File: src/rtl/mul_sequencer_if.sv
// mul_sequencer_if: operand, pass-through and shared ALU signals between pipeline and multiply sequencer.
interface mul_sequencer_if #(parameter int WIDTH = 64) ();
  logic             start;
  logic [WIDTH-1:0] op_a;
  logic [WIDTH-1:0] op_b;
  logic [2:0]       pipe_ctrl;
  logic [WIDTH-1:0] pipe_a;
  logic [WIDTH-1:0] pipe_b;
  logic [WIDTH-1:0] alu_result;
  logic [WIDTH-1:0] alu_a;
  logic [WIDTH-1:0] alu_b;
  logic [2:0]       alu_ctrl;
  logic             stall;
  logic             busy;
  logic             done;
  logic [WIDTH-1:0] product;
  modport slave (
    input  start, op_a, op_b, pipe_ctrl, pipe_a, pipe_b, alu_result,
    output alu_a, alu_b, alu_ctrl, stall, busy, done, product
  );
  modport master (
    output start, op_a, op_b, pipe_ctrl, pipe_a, pipe_b, alu_result,
    input  alu_a, alu_b, alu_ctrl, stall, busy, done, product
  );
endinterface

File: src/rtl/mul_sequencer.sv
// mul_sequencer: shift-and-add multiply that borrows the shared ALU; MUL_EARLY_EXIT_EN stops once the multiplier runs out of set bits.
module mul_sequencer #(
  parameter int WIDTH = 64,
  parameter int CNT_W = 7
) (
  input logic           clk,
  input logic           reset,
  mul_sequencer_if.slave bus
);
  typedef enum logic [1:0] {IDLE, BUSY, DONE} state_t;
  state_t           state_q, state_d;
  logic [WIDTH-1:0] mcand_q, mcand_d;
  logic [WIDTH-1:0] mplier_q, mplier_d;
  logic [WIDTH-1:0] acc_q, acc_d;
  logic [CNT_W-1:0] cnt_q, cnt_d;
  logic [WIDTH-1:0] product_q, product_d;
  logic [WIDTH-1:0] acc_nx;
  logic             last;
  always_ff @(posedge clk or posedge reset) begin
    if (reset) begin
      state_q   <= IDLE;
      mcand_q   <= '0;
      mplier_q  <= '0;
      acc_q     <= '0;
      cnt_q     <= '0;
      product_q <= '0;
    end else begin
      state_q   <= state_d;
      mcand_q   <= mcand_d;
      mplier_q  <= mplier_d;
      acc_q     <= acc_d;
      cnt_q     <= cnt_d;
      product_q <= product_d;
    end
  end
  // acc_nx is the value acc takes this edge, so the product latches the final sum directly
  always_comb begin
    state_d   = state_q;
    mcand_d   = mcand_q;
    mplier_d  = mplier_q;
    acc_d     = acc_q;
    cnt_d     = cnt_q;
    product_d = product_q;
    acc_nx    = mplier_q[0] ? bus.alu_result : acc_q;
`ifdef MUL_EARLY_EXIT_EN
    last      = mplier_q[WIDTH-1:1] == '0;
`else
    last      = cnt_q == CNT_W'(WIDTH - 1);
`endif
    case (state_q)
      IDLE: if (bus.start) begin
        mcand_d  = bus.op_a;
        mplier_d = bus.op_b;
        acc_d    = '0;
        cnt_d    = '0;
        state_d  = BUSY;
      end
      BUSY: begin
        acc_d    = acc_nx;
        mcand_d  = mcand_q << 1;
        mplier_d = mplier_q >> 1;
        cnt_d    = cnt_q + CNT_W'(1);
        if (last) begin
          state_d   = DONE;
          product_d = acc_nx;
        end
      end
      DONE:    state_d = IDLE;
      default: state_d = IDLE;
    endcase
  end
  assign bus.busy     = state_q == BUSY;
  assign bus.done     = state_q == DONE;
  assign bus.stall    = bus.busy | bus.done | (state_q == IDLE & bus.start);
  assign bus.alu_a    = bus.busy ? acc_q : bus.pipe_a;
  assign bus.alu_b    = bus.busy ? mcand_q : bus.pipe_b;
  assign bus.alu_ctrl = bus.busy ? 3'b010 : bus.pipe_ctrl;
  assign bus.product  = product_q;
endmodule
File: src/flat_wrapper.sv
// flat-port wrapper written by rule: the top's interface ports become plain ports
module mul_sequencer_flat 
#(
  parameter int WIDTH = 64,
  parameter int CNT_W = 7
)
  (clk, reset, bus_start, bus_op_a, bus_op_b, bus_pipe_ctrl, bus_pipe_a, bus_pipe_b, bus_alu_result, bus_alu_a, bus_alu_b, bus_alu_ctrl, bus_stall, bus_busy, bus_done, bus_product);
  mul_sequencer_if #(.WIDTH(WIDTH)) bus_i ();
  input logic clk;
  input logic reset;
  input wire logic [$bits(bus_i.start)-1:0] bus_start;
  input wire logic [$bits(bus_i.op_a)-1:0] bus_op_a;
  input wire logic [$bits(bus_i.op_b)-1:0] bus_op_b;
  input wire logic [$bits(bus_i.pipe_ctrl)-1:0] bus_pipe_ctrl;
  input wire logic [$bits(bus_i.pipe_a)-1:0] bus_pipe_a;
  input wire logic [$bits(bus_i.pipe_b)-1:0] bus_pipe_b;
  input wire logic [$bits(bus_i.alu_result)-1:0] bus_alu_result;
  output wire logic [$bits(bus_i.alu_a)-1:0] bus_alu_a;
  output wire logic [$bits(bus_i.alu_b)-1:0] bus_alu_b;
  output wire logic [$bits(bus_i.alu_ctrl)-1:0] bus_alu_ctrl;
  output wire logic [$bits(bus_i.stall)-1:0] bus_stall;
  output wire logic [$bits(bus_i.busy)-1:0] bus_busy;
  output wire logic [$bits(bus_i.done)-1:0] bus_done;
  output wire logic [$bits(bus_i.product)-1:0] bus_product;
  assign bus_i.start = bus_start;
  assign bus_i.op_a = bus_op_a;
  assign bus_i.op_b = bus_op_b;
  assign bus_i.pipe_ctrl = bus_pipe_ctrl;
  assign bus_i.pipe_a = bus_pipe_a;
  assign bus_i.pipe_b = bus_pipe_b;
  assign bus_i.alu_result = bus_alu_result;
  assign bus_alu_a = bus_i.alu_a;
  assign bus_alu_b = bus_i.alu_b;
  assign bus_alu_ctrl = bus_i.alu_ctrl;
  assign bus_stall = bus_i.stall;
  assign bus_busy = bus_i.busy;
  assign bus_done = bus_i.done;
  assign bus_product = bus_i.product;
  mul_sequencer #(.WIDTH(WIDTH), .CNT_W(CNT_W)) u_core (.clk(clk), .reset(reset), .bus(bus_i));
endmodule
File: config.mk
export PLATFORM = asap7
export DESIGN_NAME = mul_sequencer_flat
export DESIGN_NICKNAME = d
export VERILOG_FILES = /design/src/rtl/mul_sequencer_if.sv /design/src/rtl/mul_sequencer.sv /design/src/flat_wrapper.sv
export SDC_FILE = /design/constraint.sdc
export NUM_CORES = 1
export LEC_CHECK = 0
export BUFFER_PORTS_ARGS = -buffer_cell BUFx2_ASAP7_75t_R
export CAP_MARGIN = 25
export CORE_MARGIN = 1
export CORE_UTILIZATION = 40
export CORNER = BC
export DETAILED_ROUTE_END_ITERATION = 8
export PLACE_DENSITY = 0.74
export SYNTH_ARGS = -nofsm -noshare
export SYNTH_HDL_FRONTEND = slang
export SYNTH_SLANG_ARGS = --single-unit
File: constraint.sdc
# times in ps, capacitances in fF
create_clock -name clk -period 820 [get_ports clk]
set_clock_uncertainty 15 [all_clocks]
set_input_delay 123 -clock clk [delete_from_list [all_inputs] [get_ports clk]]
set_output_delay 123 -clock clk [all_outputs]
set_load 0.5 [all_outputs]
Yosys cells after proc, flatten, opt, wreduce, memory -nomap -nowiden:

Cells that the tools add are included.
W data, S select, Z words.

* register bits after elaboration: 265
* bits of input ports: 326
* output and inout port bits: 198
* logic and storage cells: 35

* add/sub/neg operators: 1
* equality and inequality tests: 5
* multiplexer cells: 15
* bitwise gates (word level): 3
* reductions and logical operators: 5

Operators by type and width (number)
* $mux W64: 6
* $pmux W64 S2: 3
* $pmux W7 S2: 1
* $add A7 B1 Y7 const B: 1
* $eq A7 B6 Y1 const B: 1
* $mux W7: 1
* $reduce_and A2 Y1: 3
* $mux W2: 2
* $ne A2 B2 Y1 const B: 2
* $pmux W2 S2: 1
* $mux W3: 1
* $eq A2 B1 Y1 const B: 1
* $eq A2 B2 Y1 const B: 1
* $logic_not A2 Y1: 1
* $or A1 B1 Y1: 2
* $reduce_bool A2 Y1: 1
* $and A1 B1 Y1: 1

Depth between registers and ports, before layout:

Gate-level depths: netlist (run 1).

* depth after elaboration: 3
* gate-level depth with buffers: 8
* mapped depth without buffers: 5

Worst setup path after synthesis (run 1):

OpenSTA, ideal clock, no wires.

* path type: input -> output
* start: in bus_start
* end: out bus_stall
* data arrival time: 196.8 ps
* data required time: 682.0 ps
* path slack: 485.2 ps
* cell stages on the path: 4
* path buffers: 2
* cells stage by stage: OA21x2 -> BUFx2 -> BUFx2 -> OR2x2

* longest elaborated chain between the ends: 2

RTL lines
* start: declaration: line flat_wrapper.sv:11 `input wire logic [$bits(bus_i.start)-1:0] bus_start;`
* $and A1 B1 Y1: line mul_sequencer.sv:74 `assign bus.stall = bus.busy | bus.done | (state_q == IDLE & bus.start);`
* $or A1 B1 Y1: line mul_sequencer.sv:74
* end: declaration: line flat_wrapper.sv:21 `output wire logic [$bits(bus_i.stall)-1:0] bus_stall;`

No other way between the ends.

Worst setup path after layout (run 1):

* start: reg u_core.state_q[0]
* end: out bus_alu_a[41]

* longest elaborated chain between the ends: 2

RTL lines
* start: declaration: line mul_sequencer.sv:11 `state_t state_q, state_d;`
* start signal: assignment: line mul_sequencer.sv:28 `state_q <= state_d;`
* $eq A2 B1 Y1: line mul_sequencer.sv:72 `assign bus.busy = state_q == BUSY;`
* $mux W64: line mul_sequencer.sv:75 `assign bus.alu_a = bus.busy ? acc_q : bus.pipe_a;`
* end: declaration: line flat_wrapper.sv:18 `output wire logic [$bits(bus_i.alu_a)-1:0] bus_alu_a;`

No other way between the ends.

==> results of run 1 <==
per-stage QoR:
| step | util | std cells | setup WS [ps] |
|---|---|---|---|
| after global routing | 0.498 | 2562 | 143 |
| after floorplan | - | 1961 | 177 |
| after detailed placement | 0.485 | 2532 | 234 |
| after CTS | 0.497 | 2560 | 166 |
| after global placement | 0.485 | 2531 | 239 |
| final | 0.498 | 2562 | 162 |
critical path, stage by stage, from the launching register on:
cell and delay [ps]:
DFFASRHQNx1 43, BUFx6f 40, INVx3 76, NAND2x2 49, BUFx6f 31, BUFx16f 44, NAND2x1 32, OAI21x1 11
BUFx2 18
area by class of cell:
| type | instances | area [um2] |
|---|---|---|
| clock buffers | 20 | 5.66 |
| clock inverters | 8 | 0.758 |
| fillers | 2779 | 279 |
| inverters | 298 | 13.2 |
| multi-input cells | 992 | 99.4 |
| flip-flops and latches | 265 | 100 |
| well taps | 174 | 5.07 |
| tie cells | 265 | 11.6 |
| repair buffers | 540 | 40.7 |
path summary, 6_finish.rpt:
path / slack [ps] / to / startpoint
min in group asynchronous: 52 / u_core.acc_q[42] / reset
worst max register to register: 313 / u_core.mcand_q[11] / u_core.state_q[0]
worst min-delay path: 24 / u_core.mcand_q[44] / u_core.mcand_q[44]
worst max-delay path: 162 / bus_alu_a[41] / u_core.state_q[0]
max in group asynchronous: 580 / u_core.acc_q[55] / reset
worst min register to register: 24 / u_core.mcand_q[44] / u_core.mcand_q[44]
placed cells by master, fill, tap and decap left out:
| master | count |
|---|---|
| AO21x1 | 134 |
| OR4x1 | 2 |
| OA21x2 | 128 |
| AO32x1 | 32 |
| OR3x1 | 65 |
| OR5x2 | 1 |
| BUFx8 | 4 |
| OAI21x1 | 96 |
| OA211x2 | 65 |
| BUFx2 | 523 |
| INVx3 | 4 |
| AND4x1 | 1 |
| OR2x2 | 4 |
| AO22x1 | 3 |
| AND3x1 | 98 |
| OAI22x1 | 32 |
| INVx4 | 2 |
| BUFx6f | 6 |
| XOR2x2 | 1 |
| INVx5 | 5 |
| NOR3x1 | 1 |
| OR5x1 | 1 |
| BUFx3 | 8 |
| DFFASRHQNx1 | 265 |
| BUFx12 | 2 |
| BUFx16f | 17 |
| AOI21x1 | 95 |
| INVx2 | 3 |
| NOR2x1 | 66 |
| TIEHIx1 | 265 |
| AND2x2 | 71 |
| NAND2x2 | 1 |
| INVx1 | 292 |
| NAND2x1 | 95 |
kinds of logic after synthesis:
family          share of synthesized area
flops                               0.448
buf+inv                             0.109
other cells                      0.000195
simple gates                        0.159
xor+xnor                         0.000715
compound gates                      0.283
per-layer routing:
layer	global-route usage	wire, um	up-vias	share of wire
M7	0	0	-	0
M5	0.0349	319	4	0.056
M4	0.0355	692	294	0.12
M3	0.186	2580	1285	0.46
M2	0.238	2070	9797	0.37
M1	-	-	6681	-
M6	0	0	0	0
state kept, by name, summed over array words and instances (netlist names):
register / cells
u_core.bus.product: 64
u_core.mcand_q: 64
u_core.mplier_q: 64
u_core.acc_q: 64
u_core.cnt_q: 7
u_core.state_q: 2
where the power goes:
part           switching, W  internal (W)  leakage [nW]
Clock              0.000184      0.000201          6.22
Combinational      0.000573      0.000733           103
Sequential         0.000162      0.000727          29.8
Total              0.000919       0.00166           139
==> key figures, run 1 <==
Timing
  – Period utilization: 0.802
  – Max Slew Vio Count: 0
  – Final min period: 658 ps
  – Hold Fails Final Rpt: 0
  – Fmax: 1520 MHz
  – Hold_ws: 23.9 ps
  – Worst-Margin Slew: 298 ps
  – Max-slew headroom: 0.0692
  – # setup viols final: 0
  – RSZ-0062 raised after global routing: no
  – Setup TNS: 0 ps

Setup path
  – Startpoint type of the worst setup path: flip-flop
  – Worst EP required: 682 ps
  – Setup CP Type: flip-flop to output pin
  – Worst Setup End Kind: output pin
  – Crit path max fanout: 136
  – Arr. time, crit path: 520 ps
  – R2R depth: 7

Drt
  – WL per Instance: 2.21 um
  – Vias per cell: 7.05
  – Via count: 18100
  – First DRT Iteration DRCs: 444
  – Post-route DRC: 0
  – First-pass detailed-route iteration total: 4
  – Total detailed-routing wirelength: 5.66 mm
  – Post-DRT Antenna Nets: 0

Synth
  – Syn Inst Count: 1697
  – Area share of the largest cell type after synthesis: 0.448
  – Yosys reg bits: 265
  – Top FF cell, synth: DFFASRHQNx1
  – Mapped Area: 224 um2
  – YS warnings: 1
  – Synth async-reset ratio: 1.00
  – Yosys top cell by area: DFFASRHQNx1
  – Syn Area/Cell: 0.132 um2
  – Top post-synthesis cells by area: DFFASRHQNx1 (45%), OA21x2 (5.8%), INVx1 (5.8%)
  – Post-synth cell types: 30
  – Sequential fraction of the synthesis area: 0.448
  – Cell with the most instances after synthesis: INVx1
  – Post-synth top cells: INVx1 (295), DFFASRHQNx1 (265), AO21x1 (134)

Place
  – Placed Area: 270 um2
  – Port Buffer Count: 523
  – Final RePlAce weighted congestion: 0.591
  – Post-DP HPWL: 4.00 mm

Floorplan
  – Die H: 25.7 um
  – Ports: 524
  – Row count: 87
  – Core area: 556 um2
  – Die X: 25.7 um
  – Starting density of the core: 0.404
  – Die footprint: 659 um2

Clocking
  – Worst-skew pair later-pin latency: 68 ps
  – Post-CTS setup buffer count: 0
  – CTS Hold Bufs: 0
  – CTS H-tree lvls: 1
  – CTS Root Cell: BUFx8
  – Maximum buffer depth of the clock tree: 3
  – Post-cts sizing count: 0
  – TritonCTS clock tree: built
  – Cts bufs inserted: 16
  – Worst-path clk slew: 16 ps
  – Clock sink count: 265

Min path
  – Hold Path Class: flip-flop to flip-flop
  – Hold path depth: 1

Finish
  – Design Area, Final: 277 um2
  – Final nets: 2704
  – ANT cells: 0
  – Share of layout cells above drive strength 1: 0.354
  – Layout area overhead: 23.4%

Power
  – Total power: 0.00258 W
  – Max rail drop VDD: 0.00237 V
  – Leak pwr: 139 nW
  – Cell Pwr Density: 9320 nW/um2

Global route
  – Global route overflow: 0
  – First-pass GRT wire length: 8.85 mm
  – Largest net degree at the start of global routing: 137
  – Vias in the first global route: 16700
  – Gr usage total: 0.100

Run
  – Max-Cap Viols: 0

Outcome
  – Outcome: finished, final reports clean
Note: power is estimated with default switching activity, not from simulation.
==> run 2, diff against run 1 <==
clock period = 690 ps   (was 820 ps; I/O delays follow)
==> run 2 against run 1 <==
- power rose by 18%
- critical path type unchanged
- non-clock buffer count up 1
- critical endpoint is now bus_alu_b[12]
- sequential power rose by 19%
- setup slack got worse by 70 ps
==> key figures, run 2 (synthesized netlist as in run 1, its figures left out) <==
Finish
  – Most frequent cells in the layout: BUFx2 (527), INVx1 (292), DFFASRHQNx1 (265), TIEHIx1 (265), AO21x1 (134)
  – Most common cell after layout, fill and taps aside: BUFx2
  – Design Area, Final: 276 um2
  – Layout area overhead: 23.2%
  – Final nets: 2705
  – # fillers: 2793
  – Share of layout cells above drive strength 1: 0.354
  – ANT cells: 0

Drt
  – First DRT Iteration DRCs: 470
  – First-pass detailed-route iteration total: 4
  – Top routing layer in use: M5
  – Post-route DRC: 0
  – Wl on M2: 2.13 mm
  – DR WL M3: 2.64 mm
  – M4 WL post-DR: 682 um
  – WL per Instance: 2.25 um
  – Via count: 18100
  – Vias per cell: 7.06
  – Post-DRT Antenna Nets: 0
  – Total detailed-routing wirelength: 5.76 mm

Clocking
  – Worst-path clk slew: 22 ps
  – Post-CTS setup buffer count: 0
  – Clock sink count: 265
  – CTS H-tree lvls: 1
  – Post-cts sizing count: 0
  – CTS Root Cell: BUFx8
  – Maximum buffer depth of the clock tree: 3
  – Worst-skew pair later-pin latency: 65 ps
  – Cts bufs inserted: 16
  – CTS Hold Bufs: 0
  – TritonCTS clock tree: built

Global route
  – Global route overflow: 0
  – First-pass GRT wire length: 8.98 mm
  – Vias in the first global route: 16900
  – Gr usage total: 0.102
  – Largest net degree at the start of global routing: 134

Setup path
  – Critical path's most frequent cell: INVx3
  – Arr. time, crit path: 479 ps
  – Worst EP required: 572 ps
  – Worst Setup End Kind: output pin
  – Crit path max fanout: 97
  – Family with the most delay on the worst path: buffers and inverters
  – Critical path's slowest cell: NAND2x2
  – Setup CP Type: flip-flop to output pin
  – Critical Path, Cell by Cell: INVx3 > NAND2x2 > INVx3 > BUFx6f > OAI21x1 > BUFx2
  – Worst path max stage delay: 92 ps
  – Startpoint type of the worst setup path: flip-flop
  – Crit path buffers/inverters: 4

Place
  – Final RePlAce weighted congestion: 0.594
  – Post-DP HPWL: 4.05 mm
  – Placed Area: 270 um2
  – Port Buffer Count: 523

Floorplan
  – Row count: 87
  – Starting density of the core: 0.404
  – Die footprint: 659 um2
  – Core area: 556 um2
  – Die X: 25.7 um
  – Ports: 524
  – Die H: 25.7 um

Power
  – Leak pwr: 138 nW
  – Cell Pwr Density: 11100 nW/um2
  – Max rail drop VDD: 0.00262 V

Timing
  – Period utilization: 0.866
  – Final min period: 597 ps
  – Max-slew headroom: 0.0104
  – Max Slew Vio Count: 0
  – Fmax: 1670 MHz
  – RSZ-0062 raised after global routing: no
  – # setup viols final: 0
  – Setup TNS: 0 ps
  – Worst-Margin Slew: 317 ps
  – Hold Fails Final Rpt: 0

Run
  – Max-Cap Viols: 0

Outcome
  – Outcome: finished, final reports clean

Min path
  – Hold Path Class: flip-flop to flip-flop
==> run 2: layout make-up <==
type | count | area, um2 | share of cell area
sequential | 265 | 100 | 0.364
tie | 265 | 11.6 | 0.0420
inverter | 298 | 13.2 | 0.0477
clock inverter | 3 | 0.262 | 0.000950
clock buffer | 24 | 5.89 | 0.0213
tap | 174 | 5.07 | 0.0184
timing repair buffer | 541 | 40.5 | 0.146
multi-input combinational | 992 | 99.4 | 0.360
==> run 2: final timing paths <==
kind / start / endpoint / slack [ps] / cells past startpoint
setup / recovery: u_core.state_q[0] / bus_alu_b[12] / 93 / 6
hold / removal: u_core.mcand_q[6] / u_core.mcand_q[6] / 24 / 1
max in group asynchronous: reset / u_core.mplier_q[2] / 442 / 4
setup reg to reg: u_core.state_q[0] / u_core.mcand_q[17] / 214 / 6
min in group asynchronous: reset / u_core.mcand_q[52] / 40 / 2
hold reg to reg: u_core.mcand_q[6] / u_core.mcand_q[6] / 24 / 1
==> run 2: worst reg2reg max path: stages (launching register included) <==
cell and delay [ps]:
DFFASRHQNx1 48, INVx3 42, NAND2x2 96, INVx3 45
BUFx6f 32, OA211x2 167, AOI21x1 11
==> run 2: where the power goes <==
part	switching (W)	internal, W	total, W
clock network	0.000208	0.000237	0.000445
logic	0.000682	0.000870	0.00155
registers	0.000195	0.000864	0.00106
==> run 2: layer usage <==
metal / track usage / vias to the layer above
M1: - / 6682
M2: 0.242 / 9828
M3: 0.192 / 1277
M4: 0.0349 / 289
M5: 0.0335 / 0
M6: 0 / 0
M7: 0 / -
==> run 2: per-stage QoR <==
stage | hold slack [ps] | std cells | worst slack, ps | util | total power (W)
5_1_grt | 25.1 | 2562 | 87.6 | 0.497 | 0.00317
2_1_floorplan | 22.7 | 1961 | 66.7 | - | 0.00224
6_report | 24.0 | 2562 | 92.8 | 0.497 | 0.00306
3_5_place_dp | 24.0 | 2534 | 209 | 0.486 | 0.00262
4_1_cts | 24.4 | 2561 | 137 | 0.497 | 0.00306
3_3_place_gp | 23.6 | 2534 | 216 | 0.486 | 0.00260
==> run 3, diff against run 2 <==
CORE_UTILIZATION = 45   (was 40)
PLACE_DENSITY = 0.81   (was 0.74)
==> run 3 against run 2 <==
- via count down 0.27%
- count of clock-buffer cells in the layout fell by 2
- routed wire length is 2.9% lower
- first-iteration DRC count down 3.0%
- utilization rose by 6.4 points
- combinational power is essentially flat
- maximum frequency rose by 4.5%
- sequential share of layout area is essentially flat
- power increased by 0.33%
==> key figures, run 3 (synthesized netlist as in run 1, its figures left out) <==
Timing
  – Final WS setup: 119 ps
  – Max-slew headroom: 0.0557
  – Max Slew Vio Count: 0
  – Final min period: 571 ps
  – Period utilization: 0.828
  – Worst-Margin Slew: 302 ps
  – RSZ-0062 raised after global routing: no
  – # setup viols final: 0
  – Hold Fails Final Rpt: 0
  – Setup TNS: 0 ps
  – Fmax: 1750 MHz
  – Hold_ws: 24.2 ps

Clocking
  – Clock sink count: 265
  – CTS H-tree lvls: 1
  – CTS Hold Bufs: 0
  – Post-cts sizing count: 0
  – Cts bufs inserted: 16
  – Post-CTS setup buffer count: 0
  – Worst-skew pair later-pin latency: 66 ps
  – Worst-path clk slew: 17 ps
  – Maximum buffer depth of the clock tree: 3
  – TritonCTS clock tree: built
  – CTS Root Cell: BUFx8

Drt
  – Post-route DRC: 0
  – WL per Instance: 2.19 um
  – First-pass detailed-route iteration total: 4
  – First DRT Iteration DRCs: 456
  – Post-DRT Antenna Nets: 0
  – M4 WL post-DR: 777 um
  – Vias per cell: 7.07
  – DR WL M3: 2.56 mm
  – Total detailed-routing wirelength: 5.60 mm
  – Via count: 18000
  – Wl on M2: 1.96 mm
  – Top routing layer in use: M5

Setup path
  – Setup CP Type: flip-flop to output pin
  – Critical path's most frequent cell: BUFx6f
  – Family with the most delay on the worst path: buffers and inverters
  – Critical path's slowest cell: DFFASRHQNx1
  – Crit path max fanout: 110
  – Arr. time, crit path: 453 ps
  – Startpoint type of the worst setup path: flip-flop
  – Worst path max stage delay: 43 ps
  – Critical Path, Cell by Cell: BUFx6f > BUFx16f > NAND2x2 > BUFx6f > NAND2x1 > OAI21x1 > BUFx2
  – Worst EP required: 572 ps
  – Crit path buffers/inverters: 4
  – Worst Setup End Kind: output pin
  – Setup slack, reg-to-reg: 254 ps

Place
  – Final RePlAce weighted congestion: 0.618
  – Port Buffer Count: 523
  – Placed cells: 2522
  – Post-DP HPWL: 3.95 mm
  – Pre-CTS setup slack: 230 ps

Finish
  – Share of layout cells above drive strength 1: 0.354
  – Final nets: 2704
  – ANT cells: 0
  – # fillers: 2430
  – Most common cell after layout, fill and taps aside: BUFx2
  – Most frequent cells in the layout: BUFx2 (524), INVx1 (292), DFFASRHQNx1 (265), TIEHIx1 (265), AO21x1 (134)
  – Layout area overhead: 23.3%
  – Final Non-Filler Cells: 2551

Global route
  – Largest net degree at the start of global routing: 136
  – Gr usage total: 0.110
  – First-pass GRT wire length: 8.66 mm
  – Vias in the first global route: 16700
  – Global route overflow: 0

Floorplan
  – Ports: 524
  – Row count: 82
  – Die X: 24.3 um
  – Die H: 24.3 um
  – Core area: 493 um2
  – Starting density of the core: 0.455
  – Die footprint: 592 um2

Outcome
  – Outcome: finished, final reports clean

Power
  – Cell Pwr Density: 11100 nW/um2
  – Max rail drop VDD: 0.00411 V
  – Leak pwr: 140 nW

Run
  – Max-Cap Viols: 0

Min path
  – Hold Path Class: flip-flop to flip-flop
==> run 3: final cells by class <==
class / instances / area, um2 / share of cell area
Clock buffer: 22 / 5.79 / 0.0209
Clock inverter: 5 / 0.656 / 0.00237
Inverter: 298 / 13.2 / 0.0476
Multi-Input combinational cell: 992 / 99.4 / 0.359
Sequential cell: 265 / 100 / 0.363
Tap cell: 164 / 4.78 / 0.0173
Tie cell: 265 / 11.6 / 0.0419
Timing Repair Buffer: 540 / 40.8 / 0.148
==> run 3: final timing paths <==
path,start,to,cells past startpoint
worst max-delay path,u_core.state_q[1],bus_alu_a[42],7
worst min-delay path,u_core.mcand_q[34],u_core.mcand_q[34],1
worst max register to register,u_core.state_q[1],u_core.mcand_q[52],7
worst min register to register,u_core.mcand_q[34],u_core.mcand_q[34],1
max in group asynchronous,reset,u_core.bus.product[10],4
min in group asynchronous,reset,u_core.mcand_q[50],2
==> run 3: report_power, final <==
group	leakage (nW)	internal [W]	switching, W
logic	104	0.000875	0.000682
registers	29.8	0.000864	0.000195
clock network	6.06	0.000238	0.000212
==> run 3: stage by stage <==
stage                     utilization  power (W)  cell area, um2
after floorplan                     -    0.00224             236
after global placement          0.547    0.00259             269
after detailed placement        0.547    0.00261             270
after CTS                       0.560    0.00306             276
after global routing            0.562    0.00317             277
final                           0.562    0.00307             277
==> run 3: routing by layer <==
layer	vias up	track usage
M5	0	0.0350
M6	0	0
M1	6680	-
M4	284	0.0368
M7	-	0
M3	1403	0.210
M2	9660	0.262
